--- src/rtl/bp_pkg.sv ---
// ============================================================================
// Module  : bp_pkg
// Shared types and helpers for the gshare/BTB branch predictor.
// Rev     : 1.0
// ============================================================================
`default_nettype none

package bp_pkg;

    localparam int CTR_MAX_W = 8;
    localparam int TAG_MAX_W = 30;

    typedef logic [CTR_MAX_W-1:0] ctr_t;

    // Tag is held zero-extended to the widest possible tag; the BTB keeps only
    // the bits its index width leaves meaningful.
    typedef struct packed {
        logic                 valid;
        logic [TAG_MAX_W-1:0] tag;
        logic [31:0]          target;
    } btb_entry_t;

    function automatic ctr_t sat_inc(input ctr_t v, input int w);
        ctr_t max_v;
        max_v = ctr_t'((1 << w) - 1);
        return (v >= max_v) ? max_v : v + ctr_t'(1);
    endfunction

    function automatic ctr_t sat_dec(input ctr_t v);
        return (v == '0) ? '0 : v - ctr_t'(1);
    endfunction

    function automatic int ras_ptr_w(input int depth);
        return (depth > 1) ? $clog2(depth) : 1;
    endfunction

endpackage

`default_nettype wire

--- src/rtl/bp_btb.sv ---
// ============================================================================
// Module  : bp_btb
// Direct-mapped tagged BTB: combinational lookup, one write port, async valid clear.
// Rev     : 1.0
// ============================================================================
`default_nettype none

module bp_btb
    import bp_pkg::*;
#(
    parameter int BTB_BITS = 4
) (
    input  logic                 clk,
    input  logic                 reset,
    input  logic [BTB_BITS-1:0]  rd_idx_i,
    input  logic [TAG_MAX_W-1:0] rd_tag_i,
    output logic                 rd_hit_o,
    output logic [31:0]          rd_target_o,
    input  logic                 wr_en_i,
    input  logic [BTB_BITS-1:0]  wr_idx_i,
    input  btb_entry_t           wr_entry_i
);

    localparam int ENTRIES = 1 << BTB_BITS;
    localparam int TAG_W   = TAG_MAX_W - BTB_BITS;

    logic [ENTRIES-1:0] valid_q;
    logic [TAG_W-1:0]   tag_q [ENTRIES];
    logic [31:0]        tgt_q [ENTRIES];
    logic               unused_tag;

    always_ff @(posedge clk or posedge reset) begin
        if (reset) begin
            valid_q <= '0;
        end else if (wr_en_i) begin
            valid_q[wr_idx_i] <= wr_entry_i.valid;
        end
    end

    // Payload needs no reset: it is never observed while its valid bit is clear.
    always_ff @(posedge clk) begin
        if (wr_en_i) begin
            tag_q[wr_idx_i] <= wr_entry_i.tag[TAG_W-1:0];
            tgt_q[wr_idx_i] <= wr_entry_i.target;
        end
    end

    assign rd_hit_o    = valid_q[rd_idx_i] && (rd_tag_i == TAG_MAX_W'(tag_q[rd_idx_i]));
    assign rd_target_o = tgt_q[rd_idx_i];

    assign unused_tag  = ^wr_entry_i.tag[TAG_MAX_W-1:TAG_W];

endmodule

`default_nettype wire

--- src/rtl/gshare_btb_predictor.sv ---
// ============================================================================
// Module  : gshare_btb_predictor
// IF-stage gshare + BTB predictor; optional return stack via GSHARE_BTB_RAS_EN.
// Rev     : 1.0
// ============================================================================
`default_nettype none

module gshare_btb_predictor
    import bp_pkg::*;
#(
    parameter int PHT_BITS  = 6,
    parameter int HIST_BITS = 6,
    parameter int CTR_BITS  = 2,
    parameter int BTB_BITS  = 4,
    parameter int RAS_DEPTH = 4
) (
    input  logic        clk,
    input  logic        reset,
    input  logic        valid_in,
    input  logic        ready_in,
    input  logic [31:0] PC_IF,
    input  logic [31:0] IM_IF,
    input  logic        jump_ena_IF,
    input  logic        jump_alw_IF,
    input  logic        jump_ind_IF,
    output logic        jump_pred_IF,
    output logic [31:0] jump_addr_IF,
    input  logic [31:0] PC_EX,
    input  logic        jump_ena_EX,
    input  logic        jump_alw_EX,
    input  logic        jump_ind_EX,
    input  logic        jump_taken_EX,
    input  logic [31:0] jump_target_EX,
    input  logic        is_call_IF,
    input  logic        is_ret_IF
);

    localparam int PHT_ENTRIES = 1 << PHT_BITS;

    logic [CTR_BITS-1:0]  pht_q [PHT_ENTRIES];
    logic [CTR_BITS-1:0]  pht_upd;
    logic [HIST_BITS-1:0] gbh_q, gbh_d, gbh_shift;
    logic [PHT_BITS-1:0]  r_idx, w_idx;
    logic                 train_cond, train_ind;
    logic [31:0]          fall_addr;
    logic                 btb_hit;
    logic [31:0]          btb_target;
    btb_entry_t           btb_wr;
    logic                 unused_pc_ex;

    assign r_idx      = PC_IF[PHT_BITS+1:2] ^ PHT_BITS'(gbh_q);
    assign w_idx      = PC_EX[PHT_BITS+1:2] ^ PHT_BITS'(gbh_q);
    assign fall_addr  = PC_IF + IM_IF;

    assign train_cond = ready_in && jump_ena_EX && !jump_alw_EX && !jump_ind_EX;
    assign train_ind  = ready_in && jump_ena_EX && jump_ind_EX && jump_taken_EX;

    assign pht_upd = jump_taken_EX ? CTR_BITS'(sat_inc(ctr_t'(pht_q[w_idx]), CTR_BITS))
                                   : CTR_BITS'(sat_dec(ctr_t'(pht_q[w_idx])));

    // ------------------------------------------------------------------
    // Pattern history table and global history
    // ------------------------------------------------------------------
    always_ff @(posedge clk or posedge reset) begin
        if (reset) begin
            for (int i = 0; i < PHT_ENTRIES; i++) begin
                pht_q[i] <= '1;
            end
        end else if (train_cond) begin
            pht_q[w_idx] <= pht_upd;
        end
    end

    generate
        if (HIST_BITS == 1) begin : g_hist_one
            assign gbh_shift = jump_taken_EX;
        end else begin : g_hist_shift
            assign gbh_shift = {gbh_q[HIST_BITS-2:0], jump_taken_EX};
        end
    endgenerate

    assign gbh_d = train_cond ? gbh_shift : gbh_q;

    always_ff @(posedge clk or posedge reset) begin
        if (reset) begin
            gbh_q <= '0;
        end else begin
            gbh_q <= gbh_d;
        end
    end

    // ------------------------------------------------------------------
    // Branch target buffer for indirect jumps
    // ------------------------------------------------------------------
    assign btb_wr.valid  = 1'b1;
    assign btb_wr.tag    = TAG_MAX_W'(PC_EX[31:BTB_BITS+2]);
    assign btb_wr.target = jump_target_EX;

    bp_btb #(
        .BTB_BITS (BTB_BITS)
    ) u_btb (
        .clk         (clk),
        .reset       (reset),
        .rd_idx_i    (PC_IF[BTB_BITS+1:2]),
        .rd_tag_i    (TAG_MAX_W'(PC_IF[31:BTB_BITS+2])),
        .rd_hit_o    (btb_hit),
        .rd_target_o (btb_target),
        .wr_en_i     (train_ind),
        .wr_idx_i    (PC_EX[BTB_BITS+1:2]),
        .wr_entry_i  (btb_wr)
    );

    assign unused_pc_ex = ^PC_EX[1:0];

`ifdef GSHARE_BTB_RAS_EN
    // ------------------------------------------------------------------
    // Circular return address stack; ptr addresses the next free slot
    // ------------------------------------------------------------------
    localparam int RAS_PTR_W = ras_ptr_w(RAS_DEPTH);
    localparam int RAS_CNT_W = RAS_PTR_W + 1;

    logic [29:0]          ras_q [RAS_DEPTH];
    logic [RAS_PTR_W-1:0] ras_ptr_q, ras_ptr_d, ras_top_idx, ras_wr_idx;
    logic [RAS_CNT_W-1:0] ras_cnt_q, ras_cnt_d;
    logic                 ras_adv, ras_avail, ras_pop, ras_push;
    logic [29:0]          ras_top;

    assign ras_adv     = valid_in && ready_in && jump_ena_IF;
    assign ras_avail   = (ras_cnt_q != '0);
    assign ras_top_idx = ras_ptr_q - RAS_PTR_W'(1);
    assign ras_top     = ras_q[ras_top_idx];
    assign ras_pop     = ras_adv && is_ret_IF && ras_avail;
    assign ras_push    = ras_adv && is_call_IF;

    // A coroutine pops first, so its push reuses the slot just freed.
    always_comb begin
        ras_ptr_d  = ras_ptr_q;
        ras_cnt_d  = ras_cnt_q;
        ras_wr_idx = ras_ptr_q;
        if (ras_pop) begin
            ras_ptr_d  = ras_top_idx;
            ras_cnt_d  = ras_cnt_q - RAS_CNT_W'(1);
            ras_wr_idx = ras_top_idx;
        end
        if (ras_push) begin
            ras_ptr_d = ras_wr_idx + RAS_PTR_W'(1);
            if (ras_cnt_d != RAS_CNT_W'(RAS_DEPTH)) begin
                ras_cnt_d = ras_cnt_d + RAS_CNT_W'(1);
            end
        end
    end

    always_ff @(posedge clk or posedge reset) begin
        if (reset) begin
            ras_ptr_q <= '0;
            ras_cnt_q <= '0;
        end else begin
            ras_ptr_q <= ras_ptr_d;
            ras_cnt_q <= ras_cnt_d;
        end
    end

    always_ff @(posedge clk) begin
        if (ras_push) begin
            ras_q[ras_wr_idx] <= PC_IF[31:2] + 30'd1;
        end
    end
`else
    logic unused_ras;
    assign unused_ras = ^{valid_in, is_call_IF, is_ret_IF} ^ (RAS_DEPTH == 0);
`endif

    // ------------------------------------------------------------------
    // Combinational prediction
    // ------------------------------------------------------------------
    always_comb begin
        jump_pred_IF = 1'b0;
        jump_addr_IF = fall_addr;
        if (jump_ena_IF) begin
            if (jump_ind_IF) begin
                jump_pred_IF = btb_hit;
                if (btb_hit) begin
                    jump_addr_IF = btb_target;
                end
            end else if (jump_alw_IF) begin
                jump_pred_IF = 1'b1;
            end else begin
                jump_pred_IF = pht_q[r_idx][CTR_BITS-1];
            end
`ifdef GSHARE_BTB_RAS_EN
            if (is_ret_IF && ras_avail) begin
                jump_pred_IF = 1'b1;
                jump_addr_IF = {ras_top, 2'b00};
            end
`endif
        end
    end

endmodule

`default_nettype wire

--- config.mk ---
export PLATFORM = asap7
export DESIGN_NAME = gshare_btb_predictor
export DESIGN_NICKNAME = d
export VERILOG_FILES = /design/src/rtl/bp_pkg.sv /design/src/rtl/bp_btb.sv /design/src/rtl/gshare_btb_predictor.sv
export SDC_FILE = /design/constraint.sdc
export NUM_CORES = 1
export LEC_CHECK = 0
export ABC_AREA = 1
export BUFFER_PORTS_ARGS = -buffer_cell BUFx2_ASAP7_75t_R
export CORE_MARGIN = 0.75
export CORE_UTILIZATION = 60
export CORNER = TC
export DETAILED_ROUTE_END_ITERATION = 16
export GPL_ROUTABILITY_DRIVEN = 0
export PLACE_DENSITY = 0.87
export SYNTH_ARGS = -nofsm -noshare
export SYNTH_HDL_FRONTEND = slang
export SYNTH_HIERARCHICAL = 1
export SYNTH_MINIMUM_KEEP_SIZE = 0
export SYNTH_SLANG_ARGS = --single-unit
--- constraint.sdc ---
# times in ps, capacitances in fF
create_clock -name clk -period 1370 [get_ports clk]
set_input_delay 205.5 -clock clk [delete_from_list [all_inputs] [get_ports clk]]
set_output_delay 205.5 -clock clk [all_outputs]
set_load 0.5 [all_outputs]
==> results.json, run 1 <==
{
  "die_y_um": 39.5,
  "slowest_stage": "BUFx10",
  "core_um2": 1430,
  "worst_pin_slew_ps": 923,
  "synth_ff_type": "DFFHQNx1",
  "async_flop_share_pct": 13.9,
  "irDropWorstVdd_v": 0.00208,
  "final.setup_skew_ps": 18.3,
  "setup_viol": 33,
  "violations": "slew limit, setup timing",
  "slew_headroom_pct": -188,
  "synth.top_cell.area_share_pct": 31.3,
  "port_buffers": 168,
  "slowest_delay_ps": 176,
  "timing.fmax_mhz": 653,
  "overflow": 0,
  "cts_resized": 0,
  "totalWireLength_um": 18800,
  "timing.final.ws_setup_ps": -161,
  "holdWs_ps": 70.8,
  "die_area_um2": 1560,
  "cts_hold_buf": 0,
  "fp.dieW_um": 39.5,
  "ys.warnings.count": 33,
  "grt_pass1_vias": 53000,
  "hpwlAfterDp_um": 11000,
  "slew_violations": 226,
  "cp.required_ps": 1165,
  "p_per_area_nw_per_um2": 2930,
  "crit_fanout": 174,
  "avgViaCountPerCell": 8.08,
  "drtIter0Drc": 1313,
  "rsz0062_at_grt": "no",
  "r2r_cells": 11,
  "period_minus_slack_ps": 1531,
  "wl_per_cell_um": 2.61,
  "synth_largest_area_cell": "DFFHQNx1",
  "end_kind": "primary output",
  "seq_area_frac_synth_pct": 37.9,
  "area_growth_pct": 1.35,
  "max_cap_viol_count": 0,
  "leakagePower_nw": 674,
  "worstSetupPathType": "in -> out",
  "htreeDepth": 2,
  "insertion_delay_ps": 122,
  "syn_area_um2": 865,
  "initial_core_util_pct": 60.4,
  "drive_above_1_share_pct": 10.7,
  "crit_arrival_ps": 1325,
  "grt_pass1_wl_um": 28600,
  "grt.total_usage_pct": 14.1,
  "via_count": 58100,
  "status": "finished with violations",
  "cts.path.max_buffers": 3,
  "num_antenna_cells": 0,
  "final-hold-violation-count": 0,
  "grt_max_degree": 175,
  "clock_sinks": 1078,
  "setup.worst_path.start_class": "input pin",
  "synth.area.top_cells": "DFFHQNx1 31%, AO21x1 14%, NOR2x1 13%, AOI21x1 9.8%, DFFASRHQNx1 6.6%",
  "ys_ff_latch": 1078,
  "cts_root_buf": "BUFx8",
  "cts_tree": "done",
  "syn_area_per_cell_um2": 0.125,
  "min_path_type": "reg -> reg",
  "netlist_instances": 6906,
  "path_cells": "BUFx8, CKINVDCx16, BUFx10, NAND2x1, INVx1, OAI21x1, OAI21x1, NOR2x1, OAI21x1, NAND2x1, NAND2x1, NOR2x1, NAND3x1, NOR2x1, AND3x1, INVx2, OA21x2, AO22x1, BUFx2",
  "ios": 174,
  "final_antenna_net_count": 0,
  "rows": 140,
  "fin_crit_sh_pct": 112,
  "synth.distinct_cells": 40,
  "pre_cts_slack_ps": 163,
  "cts_inserted_buffers": 56,
  "hold_depth": 3,
  "cts.clk_slew.worst_paths_ps": 18,
  "post-cts-setup-buffer-count": 0,
  "drc": 0,
  "first_pass_iters": 4,
  "nNetsFinal": 6937,
  "power_mw": 2.57
}
[cells in the final DEF, fill, tap and decap left out, drive strengths merged, types with 6 or more instances in the layout]
cell type  count
AND2         271
AND3          61
AO21        1417
AO32          31
AOI21        726
AOI211         7
BUF          300
CKINVDC        8
DFFASRHQN    150
DFFHQN       928
INV          461
NAND2        403
NAND3         43
NOR2        1272
NOR3           8
OA21          34
OAI21        362
OAI22          6
OR2           18
OR3           95
TIEHI        157
XNOR2         18
XOR2          51
[synthesized netlist by cell type, types with 4 or more instances]
master,count
INVx1,440
AO21x1,1417
AO22x1,4
XNOR2x2,17
NOR2x1,1269
OAI22x1,6
BUFx12f,27
AND3x1,61
BUFx3,59
AOI211x1,7
AND2x2,271
XOR2x2,51
OR2x2,18
OA21x2,34
BUFx4,4
NAND3x1,43
BUFx2,372
NOR3x1,8
OR3x1,95
DFFASRHQNx1,150
NAND2x1,400
AO32x1,31
AOI21x1,726
OAI21x1,362
BUFx6f,47
DFFHQNx1,928
BUFx4f,37
[registers in the layout, indices dropped and copies added (netlist names)]
register	count
u_btb/valid_q	16
pht_q	128
u_btb/tag_q	416
gbh_q	6
u_btb/tgt_q	512
[cell type report]
class,instances,area (um2)
multi-input combinational,4832,466
fill,6752,556
clock inverter,25,4.72
tie,161,7.04
inverter,444,20.1
clock buffer,78,21.1
timing repair buffer,222,19.6
tap,351,10.2
sequential,1078,327
[power by group]
group | switching (mW) | internal [mW] | total (mW)
registers | 0.106 | 1.10 | 1.20
logic | 0.381 | 0.295 | 0.677
clock network | 0.348 | 0.340 | 0.688
total | 0.835 | 1.73 | 2.57
[per-layer routing]
layer	share of wire [%]	wire [um]	vias up	GRT usage, %
M2	34	6480	31600	33.3
M1	-	-	22300	-
M3	49	9250	3980	29.4
M6	0.027	5	0	0
M4	14	2660	284	3.86
M7	0	0	-	0
M5	2.1	401	6	2.07
[metrics by stage]
step | cell area [um2] | instances | setup TNS, ps | util (%)
3_3_place_gp | 851 | 7088 | 0 | 59.4
2_1_floorplan | 872 | 7064 | 0 | -
6_report | 877 | 7191 | -4302 | 61.2
4_1_cts | 877 | 7191 | 0 | 61.2
5_1_grt | 877 | 7191 | 0 | 61.2
3_5_place_dp | 851 | 7088 | 0 | 59.4
[worst max-delay path, delay by kind of cell]
family	cells	cell delay, ps
compound gates	5	121
buf+inv	6	427
simple gates	8	241
[kinds of logic (layout without fill, tap and decap cells)]
group | Yosys count | after routing | synth area share (%)
simple gates | 2173 | 2173 | 22.5
flops | 1078 | 1078 | 37.9
other cells | 3 | 161 | 0.0152
compound gates | 2588 | 2588 | 30.1
xor+xnor | 69 | 69 | 1.28
buf+inv | 993 | 769 | 8.20
fa+ha+maj | 2 | 2 | 0.0388
[worst paths after layout]
path                                                      to  slack (ps)              startpoint
worst max-delay path                         jump_addr_IF[4]        -161                PC_IF[2]
worst min-delay path                  pht_q[118]$_DFFE_PP1P_          71  pht_q[118]$_DFFE_PP1P_
worst max register to register         pht_q[98]$_DFFE_PP1P_         642    gbh_q[1]$_DFFE_PP0P_
worst min register to register        pht_q[118]$_DFFE_PP1P_          71  pht_q[118]$_DFFE_PP1P_
max in group asynchronous              pht_q[56]$_DFFE_PP1P_        1020                   reset
min in group asynchronous       u_btb/valid_q[6]$_DFFE_PP0P_         133                   reset
Note: power is estimated with default switching activity, not from simulation.
==> run 2: changes to the inputs <==
- CORE_UTILIZATION: 60 -> 57
- HOLD_SLACK_MARGIN: not set -> 2.0
- REMOVE_ABC_BUFFERS: not set -> 1
- clock period: 1370 -> 1300 ps (I/O delays scaled with it)
==> run 2 against run 1 <==
Effect of this change:
- the run now ends clean
- die area rose by 5.1%
- sequential power rose by 6%
- routed wire length rose by 0.20%
- clock-buffer cell count rose by 9
- cell area rose by 0.45%
- combinational power rose by 5.0%
- critical path depth rose by 2
- clock power rose by 12%
- critical endpoint is now jump_addr_IF[27]
- largest cell class unchanged
- highest routed layer unchanged
==> results.json, run 2 (synthesis results as in run 1) <==
{
  "status": "finished, final reports clean",
  "crit_fanout": 99,
  "die_area_um2": 1640,
  "ios": 174,
  "end_kind": "primary output",
  "power_mw": 2.75,
  "period_minus_slack_ps": 1273,
  "worstSetupPathType": "in -> out",
  "layout_common_cells": "1417 x AO21x1, 1269 x NOR2x1, 928 x DFFHQNx1",
  "avgViaCountPerCell": 8.11,
  "irDropWorstVdd_v": 0.00156,
  "via_count": 58500,
  "setup_viol": 0,
  "insertion_delay_ps": 118,
  "pre_cts_slack_ps": 132,
  "reg_top3": "u_btb/tgt_q (512), u_btb/tag_q (416), pht_q (128)",
  "nNetsFinal": 6950,
  "regMostFlops": "u_btb/tgt_q",
  "crit_arrival_ps": 1078,
  "max_cap_viol_count": 0,
  "grt_max_degree": 126,
  "holdWs_ps": 71.2,
  "p_per_area_nw_per_um2": 3130,
  "fin_crit_sh_pct": 97.9,
  "totalWireLength_um": 18800,
  "htreeDepth": 2,
  "worst_pin_slew_ps": 317,
  "slowest_stage": "INVx2",
  "fin_setup_tns_ps": 0,
  "n_fill_cell": 6999,
  "grt_pass1_wl_um": 28700,
  "final.setup_skew_ps": 15.3,
  "rows": 144,
  "initial_core_util_pct": 57.1,
  "fin_area_um2": 880,
  "hpwlAfterDp_um": 11000,
  "setup.worst_path.start_class": "input pin",
  "cts_inserted_buffers": 56,
  "timing.fmax_mhz": 786,
  "slew_violations": 0,
  "drtIter0Drc": 1366,
  "die_y_um": 40.5,
  "cts.path.max_buffers": 3,
  "drc": 0,
  "num_antenna_cells": 0,
  "largest_reg_flops": 512,
  "area_growth_pct": 1.81,
  "grt_pass1_vias": 53300,
  "cts_resized": 0,
  "final_common_cell": "AO21x1",
  "postLayoutCoreUtil_pct": 58.2,
  "fp.dieW_um": 40.5,
  "port_buffers": 168,
  "timing.final.ws_setup_ps": 27.2,
  "overflow": 0,
  "final-instance-count-excl-fill": 7215,
  "wl_per_cell_um": 2.61,
  "slowest_delay_ps": 129,
  "core_um2": 1510,
  "grt.total_usage_pct": 13.6,
  "cts.clk_slew.worst_paths_ps": 18,
  "slew_headroom_pct": 1.06,
  "first_pass_iters": 5,
  "cts_root_buf": "BUFx8",
  "rsz0062_at_grt": "no",
  "min_path_type": "reg -> reg",
  "final-hold-violation-count": 0,
  "cp.required_ps": 1105,
  "leakagePower_nw": 681,
  "post_dp_cell_area_um2": 852,
  "drive_above_1_share_pct": 10.9,
  "final_antenna_net_count": 0,
  "clock_sinks": 1078,
  "cts_tree": "done",
  "post-cts-setup-buffer-count": 0,
  "cts_hold_buf": 0,
  "place_inst": 7110,
  "path_cells": "BUFx8, INVx11, BUFx6f, AOI21x1, OAI21x1, NAND2x1, INVx1, NOR2x1, OAI21x1, NAND2x1, NOR2x1, NAND2x1, NOR2x1, NAND2x1, NOR2x1, AND3x1, BUFx3, INVx2, NOR2x1, AOI21x1, BUFx2",
  "crit_top_cell": "NOR2x1"
}
==> run 2: cell count changes in the layout (fill, tap and decap cells not counted), sizes merged <==
cell     before  now
BUF         300  322
INV         461  454
CKINVDC       8    7
==> run 2: path summary, 6_finish.rpt <==
path                                       start                            to  slack (ps)  cells after the start
hold reg to reg            pht_q[22]$_DFFE_PP1P_         pht_q[22]$_DFFE_PP1P_          71                      3
min in group asynchronous                  reset  u_btb/valid_q[4]$_DFFE_PP0P_         125                      2
setup reg to reg            gbh_q[0]$_DFFE_PP0P_         pht_q[73]$_DFFE_PP1P_         559                     12
max in group asynchronous                  reset         pht_q[29]$_DFFE_PP1P_         932                      3
hold / removal             pht_q[22]$_DFFE_PP1P_         pht_q[22]$_DFFE_PP1P_          71                      3
setup / recovery                        PC_IF[3]              jump_addr_IF[27]          27                     21
==> run 2: worst max-delay path: cells and delay by family <==
family	cells	cell delay, ps
AO/OA/AOI/OAI	4	91
buffers and inverters	7	409
AND/OR/NAND/NOR	10	182
==> run 2: routing by layer <==
metal | vias to the layer above | wire, um | track usage [%]
M7 | - | 0 | 0
M6 | 0 | 7 | 0
M5 | 8 | 389 | 2.01
M4 | 254 | 2870 | 3.44
M3 | 4276 | 9150 | 28.2
M2 | 31700 | 6420 | 32.4
M1 | 22300 | - | -
==> run 2: power breakdown <==
group,internal (mW),switching (mW)
Clock,0.413,0.361
Sequential,1.16,0.112
Combinational,0.310,0.401
==> run 2: cell type report <==
class / instances / area, um2 / area share [%]
Multi-Input combinational cell: 4832 / 466 / 53.0
Sequential cell: 1078 / 327 / 37.2
Clock buffer: 87 / 24.7 / 2.81
Timing Repair Buffer: 235 / 21.0 / 2.38
Inverter: 444 / 20.1 / 2.29
Tap cell: 361 / 10.5 / 1.20
Tie cell: 161 / 7.04 / 0.800
Clock inverter: 17 / 3.31 / 0.376
==> run 3: changes to the inputs <==
- CORE_UTILIZATION: 57 -> 60
- clock period: 1300 -> 1580 ps (I/O delays scaled with it)
==> run 3 against run 2 <==
Effect of this change:
- the run now ends with slew limit unresolved
- first-iteration DRC count rose by 8.1%
- flip-flop and latch count stayed put
- sequential power fell by 18%
- sequential share of layout area is 0.15 points higher
- cell area shrank 0.41%
- power is 19% lower
- cell count shrank 0.24%
- clock power down 22%
- clock-buffer cell count is 5 lower
- utilization grew 3.0 points
- clock skew fell by 7.3 ps
- hold slack worse by 0.67 ps
- critical endpoint is now jump_addr_IF[29]
- largest cell class unchanged
==> results.json, run 3 (synthesis results as in run 1) <==
{
  "status": "finished with violations",
  "violations": "slew limit",
  "totalWireLength_um": 19200,
  "area_growth_pct": 1.38,
  "nNetsFinal": 6943,
  "final_common_cell": "AO21x1",
  "drtIter0Drc": 1476,
  "fp.dieW_um": 39.5,
  "grt_pass1_vias": 53400,
  "avgViaCountPerCell": 8.16,
  "fin_crit_sh_pct": 86.6,
  "first_pass_iters": 7,
  "r2r_cells": 11,
  "irDropWorstVdd_v": 0.00318,
  "cp.required_ps": 1343,
  "rrSetupSlack_ps": 814,
  "final-hold-violation-count": 0,
  "end_kind": "primary output",
  "cts_tree": "done",
  "n_fill_cell": 6727,
  "cts.clk_slew.worst_paths_ps": 17,
  "cts.path.max_buffers": 3,
  "min_to": "pht_q[48]$_DFFE_PP1P_",
  "p_per_area_nw_per_um2": 2540,
  "die_area_um2": 1560,
  "insertion_delay_ps": 112,
  "timing.fmax_mhz": 731,
  "wl_per_cell_um": 2.66,
  "max_cap_viol_count": 0,
  "switching_share_pct": 31.9,
  "setup_viol": 0,
  "crit_arrival_ps": 1131,
  "reg2reg_from": "gbh_q[1]$_DFFE_PP0P_",
  "layout_common_cells": "1417 x AO21x1, 1269 x NOR2x1, 928 x DFFHQNx1",
  "final_antenna_net_count": 0,
  "grt_util_m2_pct": 33.0,
  "drive_above_1_share_pct": 10.8,
  "min_path_type": "reg -> reg",
  "pwr-share-comb_pct": 26.3,
  "r2r-end": "pht_q[47]$_DFFE_PP1P_",
  "clockPowerShare_pct": 27.0,
  "largest_reg_flops": 512,
  "grt_max_degree": 123,
  "overflow": 0,
  "setup.worst_path.start_class": "input pin",
  "final.setup_skew_ps": 7.92,
  "leakagePower_nw": 676,
  "post-cts-setup-buffer-count": 0,
  "postLayoutCoreUtil_pct": 61.2,
  "crit_fanout": 122,
  "cts_root_buf": "BUFx8",
  "grt_pass1_wl_um": 29000,
  "period_minus_slack_ps": 1368,
  "regArea_um2": 327,
  "rows": 140,
  "drc": 0,
  "reg_top3": "u_btb/tgt_q (512), u_btb/tag_q (416), pht_q (128)",
  "fin_setup_tns_ps": 0,
  "slew_headroom_pct": -2.15,
  "pwr-share-seq_pct": 46.7,
  "slew_violations": 12,
  "grt.total_usage_pct": 14.4,
  "cts_hold_buf": 0,
  "worst_pin_slew_ps": 327,
  "power.switching_mw": 0.712,
  "hpwlAfterDp_um": 11300,
  "die_y_um": 39.5,
  "cts_inserted_buffers": 55,
  "ios": 174,
  "multiInputGateArea_um2": 466,
  "via_count": 58700,
  "htreeDepth": 2,
  "clock_sinks": 1078,
  "port_buffers": 168,
  "grt_use_m4_pct": 2.96,
  "grt-busiest-layer": "M2",
  "cts_resized": 0,
  "worstSetupPathType": "in -> out",
  "num_antenna_cells": 0,
  "rsz0062_at_grt": "no",
  "hold_depth": 3,
  "hp-start": "pht_q[48]$_DFFE_PP1P_",
  "use_m3_pct": 30.9,
  "p_int_mw": 1.52,
  "regMostFlops": "u_btb/tgt_q",
  "initial_core_util_pct": 60.4,
  "core_um2": 1430
}
## run 3: changes by cell type in the layout (fill, tap and decap cells not counted), sizes merged
cell,previous run,this run
BUF,322,311
INV,454,462
CKINVDC,7,3
## run 3: per-stage QoR
| step | total power [mW] | cell area (um2) | hold WS [ps] | std cells | setup slack [ps] |
|---|---|---|---|---|---|
| after detailed placement | 1.65 | 851 | 70.5 | 7094 | 295 |
| after global routing | 2.28 | 877 | 72.2 | 7198 | 190 |
| after floorplan | 1.54 | 820 | 68.9 | 6515 | 319 |
| final | 2.23 | 877 | 70.5 | 7198 | 212 |
| after global placement | 1.63 | 851 | 70.4 | 7093 | 299 |
| after CTS | 2.22 | 876 | 70.5 | 7197 | 294 |
## run 3: cell type report
class                   instances  area share [%]
tie cells                     161           0.803
flip-flops and latches       1078            37.3
clock inverters                21           0.258
well taps                     351            1.17
repair buffers                229            2.33
inverters                     444            2.30
multi-input cells            4832            53.2
clock buffers                  82            2.61
## run 3: per-layer routing
layer | part of all wire, % | up-vias | routed length, um
M4 | 13 | 394 | 2420
M5 | 3.3 | 6 | 635
M6 | 0.031 | 0 | 6
M3 | 50 | 4116 | 9660
M2 | 34 | 31900 | 6440
M7 | 0 | - | 0
M1 | - | 22300 | -
## run 3: worst max path at each step
stage / from / end / slack (ps) / cells after the start
4_1_cts: PC_IF[2] / jump_pred_IF / 294 / 18
6_report: PC_IF[2] / jump_addr_IF[29] / 212 / 20
5_1_grt: PC_IF[2] / jump_addr_IF[27] / 190 / 20
2_1_floorplan: PC_IF[5] / jump_addr_IF[4] / 319 / 14
3_5_place_dp: PC_IF[2] / jump_pred_IF / 295 / 18
3_3_place_gp: PC_IF[2] / jump_pred_IF / 299 / 18
## run 3: worst max-delay path, cell delays in order
cell	delay, ps
BUFx8	33
CKINVDCx16	40
BUFx10	85
NAND2x1	42
AOI21x1	19
NAND2x1	27
INVx1	14
NOR2x1	14
OAI21x1	13
NAND2x1	15
NOR2x1	22
NAND2x1	21
NOR2x1	15
NAND2x1	19
NOR2x1	20
AND3x1	85
INVx2	151
NOR2x1	39
AOI21x1	26
BUFx2	28
## run 3: power groups by stage
stage               logic (mW)  registers, mW  clock network (mW)
finish                   0.586           1.04               0.602
global route             0.610           1.05               0.623
CTS                      0.580           1.04               0.600
detailed placement       0.577           1.07                   0
global placement         0.568           1.07                   0
floorplan                0.483           1.06                   0
